## config.mk

```make
export PLATFORM = asap7
export DESIGN_NAME = pb_debounce_pulse
export DESIGN_NICKNAME = d
export VERILOG_FILES = /design/src/rtl/pb_debounce_pulse.sv
export SDC_FILE = /design/constraint.sdc
export NUM_CORES = 1
export LEC_CHECK = 0
export ABC_AREA = 1
export BUFFER_PORTS_ARGS = -buffer_cell BUFx4_ASAP7_75t_R
export CAP_MARGIN = 20
export CORE_MARGIN = 3
export CORE_UTILIZATION = 30
export CORNER = BC
export DETAILED_ROUTE_END_ITERATION = 6
export GPL_TIMING_DRIVEN = 0
export PLACE_DENSITY = 0.51
export SLEW_MARGIN = 20
export SYNTH_ARGS = -nofsm -noshare
export SYNTH_HDL_FRONTEND = slang
export SYNTH_SLANG_ARGS = --single-unit
```

## constraint.sdc

```tcl
# times in ps, capacitances in fF
create_clock -name clk -period 480 [get_ports clk]
set_input_delay 96 -clock clk [delete_from_list [all_inputs] [get_ports clk]]
set_output_delay 96 -clock clk [all_outputs]
set_load 1 [all_outputs]
```

## src/rtl/pb_debounce_pulse.sv

```systemverilog
// Push-button conditioner: 2-flop synchroniser, debounce FSM, one-cycle press pulse (BC) and debounced level.
// Optional AUTO_REPEAT_EN macro adds hold-to-repeat pulses on BC.
module pb_debounce_pulse #(
    parameter int unsigned DEBOUNCE_CYCLES = 250000,
    parameter int unsigned CNT_W           = 18,
    parameter int unsigned REPEAT_DELAY    = 12500000,
    parameter int unsigned REPEAT_PERIOD   = 2500000
) (
    input  logic clk,
    input  logic rst,
    input  logic B,
    output logic BC,
    output logic level
);

    typedef enum logic [1:0] {
        IDLE,
        PRESS_WAIT,
        PRESSED,
        RELEASE_WAIT
    } state_t;

    localparam logic [CNT_W-1:0] CNT_LAST = CNT_W'(DEBOUNCE_CYCLES - 1);

    state_t           state, state_n;
    logic             s1, s2;
    logic [CNT_W-1:0] cnt, cnt_n;
    logic             bc_n, level_n;

`ifdef AUTO_REPEAT_EN
    localparam logic [CNT_W-1:0] DELAY_LAST  = CNT_W'(REPEAT_DELAY - 1);
    localparam logic [CNT_W-1:0] PERIOD_LAST = CNT_W'(REPEAT_PERIOD - 1);

    // rep marks that the first (delayed) repeat has fired; later ones use the period.
    logic [CNT_W-1:0] rcnt, rcnt_n;
    logic             rep, rep_n;
`else
    // Repeat timing parameters are inert when repeats are compiled out.
    if (REPEAT_DELAY == 0 || REPEAT_PERIOD == 0) begin : g_repeat_inert
    end
`endif

    always_comb begin
        state_n = state;
        cnt_n   = cnt;
        bc_n    = 1'b0;
        level_n = level;
`ifdef AUTO_REPEAT_EN
        rcnt_n  = rcnt;
        rep_n   = rep;
`endif
        case (state)
            IDLE: begin
                if (s2) begin
                    state_n = PRESS_WAIT;
                    cnt_n   = '0;
                end
            end
            PRESS_WAIT: begin
                if (!s2) begin
                    state_n = IDLE;
                end else if (cnt == CNT_LAST) begin
                    state_n = PRESSED;
                    bc_n    = 1'b1;
                    level_n = 1'b1;
`ifdef AUTO_REPEAT_EN
                    rcnt_n  = '0;
                    rep_n   = 1'b0;
`endif
                end else begin
                    cnt_n = cnt + 1'b1;
                end
            end
            PRESSED: begin
                if (!s2) begin
                    state_n = RELEASE_WAIT;
                    cnt_n   = '0;
                end
`ifdef AUTO_REPEAT_EN
                else if (!rep && rcnt == DELAY_LAST) begin
                    bc_n   = 1'b1;
                    rep_n  = 1'b1;
                    rcnt_n = '0;
                end else if (rep && rcnt == PERIOD_LAST) begin
                    bc_n   = 1'b1;
                    rcnt_n = '0;
                end else begin
                    rcnt_n = rcnt + 1'b1;
                end
`endif
            end
            RELEASE_WAIT: begin
                if (s2) begin
                    state_n = PRESSED;
`ifdef AUTO_REPEAT_EN
                    rcnt_n  = '0;
                    rep_n   = 1'b0;
`endif
                end else if (cnt == CNT_LAST) begin
                    state_n = IDLE;
                    level_n = 1'b0;
                end else begin
                    cnt_n = cnt + 1'b1;
                end
            end
            default: state_n = IDLE;
        endcase
    end

    always_ff @(posedge clk) begin
        if (rst) begin
            s1    <= 1'b0;
            s2    <= 1'b0;
            state <= IDLE;
            cnt   <= '0;
            BC    <= 1'b0;
            level <= 1'b0;
`ifdef AUTO_REPEAT_EN
            rcnt  <= '0;
            rep   <= 1'b0;
`endif
        end else begin
            s1    <= B;
            s2    <= s1;
            state <= state_n;
            cnt   <= cnt_n;
            BC    <= bc_n;
            level <= level_n;
`ifdef AUTO_REPEAT_EN
            rcnt  <= rcnt_n;
            rep   <= rep_n;
`endif
        end
    end

endmodule

```

== Word-level counts from Yosys, hierarchy flattened ==
Cells that the tools add are included.

* Logic and storage cells: 46
* Flip-flop bits (word level): 24
* Output and inout port bits: 2
* Bits of input ports: 3

* Add/sub/neg operators: 1
* Bitwise operators: 2
* Eq/ne operators: 12
* Muxes and demuxes: 19
* Reductions and logical operators: 6

{| class="wikitable"
|+ Operators by type and width
! kind !! number
|-
| 18-bit two-way mux || 5
|-
| 18-bit case mux with 4 select lines || 1
|-
| 18-bit by 1-bit adder with 18-bit output, second input constant || 1
|-
| 18-bit equality test, second input constant || 1
|-
| 2-bit two-way mux || 6
|-
| 2-bit inequality test, second input constant || 6
|-
| 2-bit case mux with 4 select lines || 1
|-
| 4-bit AND reduction || 2
|-
| 3-bit inequality test, second input constant || 2
|-
| 1-bit two-way mux || 5
|-
| 5-bit AND reduction || 1
|-
| 2-bit equality test, second input constant || 2
|-
| 3-bit OR reduction || 1
|-
| 2-bit by 1-bit equality test with 1-bit output, second input constant || 1
|-
| 2-bit zero test || 1
|-
| 1-bit NOT || 2
|-
| 1-bit case mux with 2 select lines || 1
|-
| 2-bit nonzero test || 1
|}

== Logic depth before layout (Yosys ltp) ==
Gate-level depths: netlist (run 1).

* Depth in word-level cells: 4
* Mapped depth: 9
* Mapped depth without buffers: 8

== Worst setup path before layout (run 1) ==
Ideal clock, no wire load.

* Kind: input to register
* Start point: in rst
* End point: reg cnt[11]
* Setup time: 15.0 ps
* Data required time: 465.0 ps
* Arrival time: 201.5 ps
* Buffers on the path: 1
* Stages: 7
* Path slack: 263.4 ps
* Path through: INVx1 > OA21x2 > BUFx2 > INVx1 > AOI21x1 > OAI21x1 > AOI21x1

{| class="wikitable"
|+ RTL lines
! what !! line !! source
|-
| start: declaration || 10 || <nowiki>input logic rst,</nowiki>
|-
| end signal: assignment || 126 || <nowiki>cnt <= cnt_n;</nowiki>
|-
| end: declaration || 27 || <nowiki>logic [CNT_W-1:0] cnt, cnt_n;</nowiki>
|}

== Final worst setup path (run 1) ==
* Start point: reg cnt[0]
* End point: reg cnt[6]

* Cells in the longest elaborated chain, start to end: 4

{| class="wikitable"
|+ RTL lines
! what !! line !! source
|-
| 18-bit by 1-bit adder with 18-bit output / 18-bit equality test (equally long branches) || - ||
|-
| 18-bit two-way mux (*) || 62, 99 ||
|-
| 18-bit two-way mux, on equally long branches || 93, 60 ||
|-
| 18-bit case mux with 4 select lines (*) || 52 || <nowiki>case (state)</nowiki>
|}

Mark *: on every way between the ends. The rest lies on a longest branch, timed or not. The select of a mux whose other input is x is not followed.
A chain may end at the register's enable or synchronous reset.

==> results.py, run 1 <==
metrics = {
    "pwr": {
        "p_int_uw": 92.0,
        "p_sw_uw": 31.2,
        "power.share.clock_pct": 30.7,
        "ir_drop_v": 0.00112,
        "seq_power_share_pct": 61.2,
        "powerDensity_nw_per_um2": 4950,
        "pwr-share-comb_pct": 8.1,
        "switching_share_pct": 25.3,
        "p_leak_uw": 0.0140,
    },
    "cts": {
        "cts_tree": "built",
        "clock_latency_ps": 37,
        "postCtsSetupBuffers": 0,
        "cts_resized": 0,
        "h-tree-depth": 1,
        "clock_sinks": 24,
        "clk_transition_reported_paths_ps": 31,
        "cts_buffers": 3,
        "root_buffer": "BUFx2",
        "clockBufferDepth": 2,
        "ctsHoldBuffers": 0,
    },
    "route": {
        "wl_per_cell_um": 1.49,
        "vias_per_cell": 5.60,
        "drt_first_pass_iters": 3,
        "drc": 0,
        "routed_wl_um": 371,
        "ant_nets": 0,
        "drtIter0Drc": 20,
        "vias": 1394,
    },
    "critical_path": {
        "slowest_stage": "DFFHQNx1",
        "crit_top_cell": "AOI21x1",
        "end_kind": "flip-flop",
        "required_ps": 506,
        "worstPathMaxFanout": 10,
        "path_class": "reg2reg",
        "worst_ep_arrival_time_ps": 245,
        "cp-start-kind": "flip-flop",
        "cp_num_buf_inv": 1,
        "cp_cell_sequence": "NOR2x2 > NAND2x2 > NOR3x1 > AOI21x1 > BUFx6f > NAND3x1 > AOI21x1",
        "crit_family": "simple AND/OR/NAND/NOR gates",
        "cpPeakStageDelay_ps": 55,
    },
    "sta": {
        "slew_headroom_pct": 80.1,
        "hold_viol": 0,
        "finalSetupTns_ps": 0,
        "slew_viol_final": 0,
        "worst_slack_ps": 261,
        "clock.fmax_ghz": 4.57,
        "clock-skew-final_ps": 3.38,
        "setup_violations": 0,
        "min_period_over_period_pct": 45.5,
        "rsz0062_at_grt": "false",
        "fin_crit_ps": 219,
        "worstMarginPinSlew_ps": 63.8,
    },
    "grt": {
        "grt_pass1_wl_um": 619,
        "grt_remaining_overflow": 0,
        "grt_max_degree": 14,
        "grt_pass1_vias": 1285,
        "grt_usage_pct": 2.19,
    },
    "final_layout": {
        "insertedDiodeCount": 0,
        "fin_util_pct": 34.6,
        "final_cell_area_um2": 24.9,
        "area_delta_synth_final_pct": 11.4,
        "fin_nets": 191,
        "final_cell_mix": "26 x NOR2x1, 25 x NAND2x1, 24 x DFFHQNx1",
        "n_fill_cell": 359,
        "layout_commonest_cell": "NOR2x1",
        "drive_gt1_share_pct": 20.9,
    },
    "logic_synthesis": {
        "yosys_register_bits": 24,
        "syn_nets": 182,
        "synth.distinct_cells": 24,
        "netlist_instances": 179,
        "syn_area_um2": 22.3,
        "ys_warn_count": 1,
        "seq_area_frac_synth_pct": 31.4,
        "postSynthAreaPerCell_um2": 0.125,
    },
    "place": {
        "dp_hpwl_um": 285,
        "place_area_um2": 24.5,
        "dp_slack_ps": 229,
        "gp_congestion": 0.516,
        "port_buffers": 4,
    },
    "floorplanning": {
        "die-height_um": 14.6,
        "core_um2": 71.9,
        "placement_rows": 31,
        "initial_core_util_pct": 31.1,
        "fp.dieArea_um2": 214,
        "die_width_um": 14.6,
        "io_pins": 5,
    },
    "worst_hold_path": {
        "hp-class": "reg2reg",
    },
    "outcome": {
        "status": "finished clean",
    },
    "flow_run": {
        "drv_cap": 0,
    },
}
==> kinds of logic after synthesis <==
| kind of cell | Yosys count | synth area share [%] |
|---|---|---|
| buf+inv | 25 | 6.34 |
| xor+xnor | 6 | 4.31 |
| simple gates | 87 | 39.6 |
| flops | 24 | 31.4 |
| compound gates | 37 | 18.4 |
==> power groups by stage <==
| stage | clock network, µW | logic, µW | registers [µW] |
|---|---|---|---|
| after floorplan | 0 | 8.36 | 78.4 |
| after global placement | 0 | 10.2 | 78.4 |
| after detailed placement | 0 | 10.2 | 78.4 |
| after CTS | 39.1 | 10.2 | 75.5 |
| after global routing | 41.4 | 10.6 | 75.5 |
| final | 37.8 | 10.0 | 75.5 |
==> worst register-to-register path, stage by stage (launching register included) <==
cell and delay (ps):
DFFHQNx1 55, NOR2x2 23, NAND2x2 25, NOR3x1 20, AOI21x1 33, BUFx6f 30, NAND3x1 13, AOI21x1 10
==> through the flow <==
step / power [µW] / hold slack [ps] / std cells
6_report: 123 / 34.9 / 249
5_1_grt: 128 / 38.8 / 249
4_1_cts: 125 / 35.7 / 249
3_5_place_dp: 88.6 / 33.7 / 245
3_3_place_gp: 88.6 / 33.0 / 245
2_1_floorplan: 86.8 / 32.8 / 179
==> Yosys cell counts <==
master / instances / area [µm²]
INVx2: 2 / 0.117
INVx1: 16 / 0.700
DFFHQNx1: 24 / 7.00
AND2x2: 7 / 0.612
NAND3x1: 12 / 1.92
OAI22x1: 1 / 0.146
NAND2x1: 25 / 2.19
NOR2x1: 26 / 2.27
OA21x2: 4 / 0.408
BUFx3: 1 / 0.0875
AO21x1: 6 / 0.525
AND3x1: 8 / 0.700
OAI21x1: 8 / 0.933
XOR2x2: 5 / 0.802
NOR3x1: 1 / 0.160
AND4x1: 2 / 0.204
NAND2x2: 1 / 0.146
XNOR2x2: 1 / 0.160
OR4x1: 1 / 0.102
NOR2x2: 3 / 0.437
BUFx2: 5 / 0.365
AOI21x1: 18 / 2.10
BUFx6f: 1 / 0.146
OR2x2: 1 / 0.0875
==> final cells by class <==
cell class | count | area, µm² | share of cell area [%]
multi-input cells | 130 | 13.9 | 55.9
flip-flops and latches | 24 | 7.00 | 28.1
plain buffers | 7 | 0.598 | 2.40
clock buffers | 4 | 0.335 | 1.35
repair buffers | 4 | 0.408 | 1.64
inverters | 18 | 0.816 | 3.28
well taps | 62 | 1.81 | 7.27
==> metal layers <==
layer | GRT usage (%) | vias up | wire [µm]
M7 | 0 | - | 0
M6 | 0 | 0 | 0
M5 | 0.694 | 0 | 9
M4 | 0.443 | 5 | 10
M3 | 4.35 | 26 | 185
M2 | 5.09 | 771 | 165
M1 | - | 592 | -
==> flip-flops by register name, indices dropped and copies added, names as in the netlist <==
| register | count |
|---|---|
| cnt | 18 |
| BC | 1 |
| state | 2 |
| level | 1 |
| s2 | 1 |
| s1 | 1 |
==> path summary, 6_finish.rpt <==
check | slack, ps | cells after the start | to | start
setup / recovery | 261 | 7 | cnt[6] | cnt[0]
hold reg to reg | 35 | 1 | s2 | s1
setup reg to reg | 261 | 7 | cnt[6] | cnt[0]
hold / removal | 35 | 1 | s2 | s1
(Power assumes the default switching activity.)
==> inputs of run 2 (changes only) <==
PLACE_DENSITY = 0.52   (was 0.51)
clock period = 201 ps   (was 480 ps; I/O delays follow)
==> run 2 against run 1 <==
Compared with the run above: first-iteration DRC count fell by 15%; highest routed layer unchanged; setup slack got worse by 250 ps; flip-flop and latch count unchanged; critical path type unchanged; critical endpoint unchanged; maximum frequency up 12%.
==> results.py, run 2 (synthesized netlist as in run 1, its figures left out) <==
metrics = {
    "outcome": {
        "status": "finished clean",
    },
    "place": {
        "place_area_um2": 24.5,
        "dp_hpwl_um": 291,
        "gp_congestion": 0.523,
        "port_buffers": 4,
    },
    "grt": {
        "grt_pass1_vias": 1320,
        "grt_remaining_overflow": 0,
        "grt_usage_pct": 2.25,
        "grt_pass1_wl_um": 627,
        "grt_max_degree": 14,
    },
    "final_layout": {
        "largest_register_ffs": 18,
        "fin_util_pct": 36.4,
        "final_cell_mix": "25 x NOR2x1, 25 x NAND2x1, 22 x DFFHQNx1",
        "insertedDiodeCount": 0,
        "final_cell_area_um2": 26.2,
        "area_delta_synth_final_pct": 17.2,
        "drive_gt1_share_pct": 28.0,
        "fin_nets": 204,
        "multiInputGateArea_um2": 14.0,
        "top_register": "cnt",
        "seq_area_um2": 7.03,
        "n_fill_cell": 357,
        "reg.largest.list": "cnt x18, state x2",
    },
    "critical_path": {
        "cp_cell_sequence": "NOR2x2 > NAND2x2 > INVx1 > NAND2x1 > OAI21x1 > BUFx2 > NAND2x1 > AOI21x1",
        "path_class": "reg2reg",
        "cpPeakStageDelay_ps": 54,
        "required_ps": 227,
        "timing.rr.start": "cnt[0]",
        "end_kind": "flip-flop",
        "worst_ep_arrival_time_ps": 221,
        "crit_top_cell": "NAND2x1",
        "cp-start-kind": "flip-flop",
        "worstPathMaxFanout": 10,
        "slowest_stage": "DFFHQNx2",
        "crit_start": "cnt[0]",
    },
    "route": {
        "dr_wl_m3_um": 195,
        "ant_nets": 0,
        "drc": 0,
        "drt-m2-wl_um": 168,
        "drtIter0Drc": 17,
        "vias": 1426,
        "drt_first_pass_iters": 3,
        "vias_per_cell": 5.44,
        "routed_wl_um": 389,
        "wl_m4_um": 10,
        "wl_per_cell_um": 1.48,
    },
    "cts": {
        "clockBufferDepth": 2,
        "cts_tree": "built",
        "clock_latency_ps": 38,
        "ctsHoldBuffers": 0,
        "cts_buffers": 3,
        "clk_transition_reported_paths_ps": 31,
        "root_buffer": "BUFx2",
        "h-tree-depth": 1,
        "clock_sinks": 24,
    },
    "floorplanning": {
        "io_pins": 5,
        "placement_rows": 31,
        "initial_core_util_pct": 31.1,
        "die_width_um": 14.6,
        "core_um2": 71.9,
        "fp.dieArea_um2": 214,
        "die-height_um": 14.6,
    },
    "sta": {
        "clock.fmax_ghz": 5.14,
        "clock-skew-final_ps": 3.62,
        "finalSetupTns_ps": 0,
        "min_period_over_period_pct": 96.7,
        "slew_headroom_pct": 83.7,
        "worstMarginPinSlew_ps": 52.2,
        "setup_violations": 0,
        "hold_viol": 0,
        "fin_crit_ps": 194,
        "slew_viol_final": 0,
    },
    "pwr": {
        "p_total_uw": 296,
        "ir_drop_v": 0.00324,
        "powerDensity_nw_per_um2": 11300,
        "p_leak_uw": 0.0159,
    },
    "worst_hold_path": {
        "min_from": "rst",
        "hp-class": "in2reg",
    },
    "flow_run": {
        "drv_cap": 0,
    },
}
-- run 2: worst paths after layout --
kind	to	slack (ps)	depth (start not counted)
max	cnt[6]	7	8
max reg2reg	cnt[6]	7	8
min	level	11	2
min reg2reg	s2	35	1
-- run 2: routing by layer --
metal	global-route usage, %	part of all wire (%)	up-vias
M7	0	0	-
M6	0	0	0
M5	0.843	3.6	0
M4	0.553	2.6	7
M3	4.56	50	29
M2	4.91	43	772
M1	-	-	618
-- run 2: timing repair --
action / in CTS / in global routing
setup buffers: 1 / 11
setup endpoints to repair: 13 / 14
resized for setup: 1 / 4
cloned: 0 / 1
pin swaps: 1 / 5
-- run 2: critical path, delay by kind of cell, from the launching register on --
kind / cells / cell delay (ps)
buf+inv: 2 / 44
simple gates: 4 / 55
flops: 1 / 54
compound gates: 2 / 24
-- run 2: final cells by class --
class / count / area share [%]
sequential: 24 / 26.9
multi-input combinational: 130 / 53.4
clock buffer: 4 / 1.28
inverter: 18 / 3.18
buffer: 7 / 2.28
timing repair buffer: 17 / 6.13
tap: 62 / 6.91
-- run 2: power by group --
| group | switching (µW) | leakage, µW | internal (µW) |
|---|---|---|---|
| registers | 0.533 | 0.00404 | 180 |
| clock network | 58.2 | 0.000217 | 32.4 |
| logic | 16.6 | 0.0116 | 8.84 |
-- run 2: per-stage QoR --
stage	worst slack, ps	hold WS, ps	std cells
after floorplan	3.84	32.8	179
after global placement	-14.3	33.2	245
after detailed placement	-15.5	33.4	245
after CTS	0.172	9.31	250
after global routing	-1.09	8.39	262
final	6.53	10.8	262
==> inputs of run 3 (changes only) <==
ABC_CLOCK_PERIOD_IN_PS = 201   (was not set)
PLACE_DENSITY = 0.5   (was 0.52)
==> run 3 against run 2 <==
Compared with the run above: core utilization is 0.081 points higher; flip-flop and latch count stayed put; cell area grew 0.22%; clock skew down 0.42 ps; global-route usage is essentially flat; die area unchanged; critical path type unchanged; hold slack lost 0.56 ps.
==> results.py, run 3 (synthesized netlist as in run 1, its figures left out) <==
metrics = {
    "cts": {
        "clock_latency_ps": 37,
        "h-tree-depth": 1,
        "ctsHoldBuffers": 0,
        "clock_sinks": 24,
        "clockBufferDepth": 2,
        "cts_tree": "built",
        "root_buffer": "BUFx2",
        "clk_transition_reported_paths_ps": 32,
        "cts_buffers": 3,
    },
    "final_layout": {
        "fin_util_pct": 36.5,
        "area_delta_synth_final_pct": 17.5,
        "largest_register_ffs": 18,
        "reg.largest.list": "cnt x18, state x2",
        "fin_nets": 204,
        "final_cell_mix": "25 x NOR2x1, 24 x NAND2x1, 22 x DFFHQNx1",
        "n_fill_cell": 360,
        "insertedDiodeCount": 0,
        "drive_gt1_share_pct": 28.0,
        "fin_cells": 262,
        "layout_commonest_cell": "NOR2x1",
        "top_register": "cnt",
    },
    "grt": {
        "grt_max_degree": 14,
        "grt_pass1_wl_um": 617,
        "grt_pass1_vias": 1286,
        "grt_remaining_overflow": 0,
        "grt_usage_pct": 2.24,
    },
    "sta": {
        "hold_viol": 0,
        "min_period_over_period_pct": 96.4,
        "clock-skew-final_ps": 3.20,
        "worstMarginPinSlew_ps": 52.3,
        "fin_crit_ps": 194,
        "slew_headroom_pct": 83.7,
        "clock.fmax_ghz": 5.16,
        "slew_viol_final": 0,
        "setup_violations": 0,
    },
    "route": {
        "ant_nets": 0,
        "wl_per_cell_um": 1.49,
        "top_layer": "M5",
        "drt_first_pass_iters": 2,
        "drc": 0,
        "drtIter0Drc": 21,
        "vias": 1427,
        "drt-m2-wl_um": 171,
        "dr_wl_m3_um": 191,
        "vias_per_cell": 5.45,
        "wl_m4_um": 19,
        "routed_wl_um": 390,
    },
    "flow_run": {
        "drv_cap": 0,
    },
    "worst_hold_path": {
        "hp-class": "in2reg",
    },
    "floorplanning": {
        "die_width_um": 14.6,
        "initial_core_util_pct": 31.1,
        "io_pins": 5,
        "placement_rows": 31,
        "die-height_um": 14.6,
        "fp.dieArea_um2": 214,
        "core_um2": 71.9,
    },
    "critical_path": {
        "worst_ep_arrival_time_ps": 223,
        "rrSetupSlack_ps": 7,
        "worstPathMaxFanout": 6,
        "required_ps": 231,
        "path_class": "reg2reg",
        "cp-start-kind": "flip-flop",
        "end_kind": "flip-flop",
    },
    "pwr": {
        "ir_drop_v": 0.00263,
        "powerDensity_nw_per_um2": 11300,
        "p_leak_uw": 0.0159,
    },
    "outcome": {
        "status": "finished clean",
    },
    "place": {
        "port_buffers": 4,
        "dp_cells": 245,
        "dp_hpwl_um": 283,
        "gp_congestion": 0.527,
    },
}
-- run 3: cell count changes in the layout (fill, tap and decap cells not counted) --
cell	change
INVx1	+1
INVx2	-2
INVx3	+1
NAND2x1	-1
NAND2x2	+1
-- run 3: layout make-up --
type	count	area (µm²)	area share, %
tap	62	1.81	6.89
timing repair buffer	17	1.60	6.11
sequential	24	7.03	26.8
inverter	18	0.831	3.17
clock buffer	4	0.335	1.28
multi-input combinational	130	14.0	53.5
buffer	7	0.598	2.28
-- run 3: timing repair --
item                       CTS  global route
setup buffers                1            11
resized for setup            1             6
pin swaps                    1             6
cloned                       0             1
setup endpoints to repair   13            16
-- run 3: report_power, final --
| part | internal, µW | switching (µW) | leakage (µW) |
|---|---|---|---|
| clock | 32.4 | 59.0 | 0.000217 |
| combinational | 9.16 | 16.7 | 0.0116 |
| sequential | 180 | 0.541 | 0.00404 |
| total | 221 | 76.2 | 0.0159 |
-- run 3: path summary, 6_finish.rpt --
path         startpoint  endpoint  cells after the start
max              cnt[0]    cnt[8]                      7
min                 rst     level                      2
max reg2reg      cnt[0]    cnt[8]                      7
min reg2reg          s1        s2                      1
-- run 3: per-stage QoR --
step | setup WS [ps] | hold WS (ps) | TNS, ps | instance area, µm² | total power (µW)
2_1_floorplan | 3.84 | 32.8 | 0 | 22.3 | 207
3_3_place_gp | -13.7 | 33.0 | -124 | 24.5 | 212
3_5_place_dp | -13.5 | 33.4 | -109 | 24.5 | 212
4_1_cts | 2.40 | 8.96 | 0 | 25.0 | 299
5_1_grt | -0.763 | 7.13 | -0.763 | 26.2 | 307
6_report | 7.21 | 10.3 | 0 | 26.2 | 298
-- run 3: critical path, stage by stage (launching register included) --
cell and delay [ps]:
DFFHQNx2 53, NOR2x2 16, NAND2x2 20, NOR3x1 19, AOI21x1 30, NAND2x1 16
AND2x2 22, NOR2x2 7
-- run 3: per-layer routing --
metal  vias to the layer above  GRT usage [%]
M1                         618              -
M2                         768           5.09
M3                          34           4.33
M4                           7          0.922
M5                           0          0.525
M6                           0              0
M7                           -              0
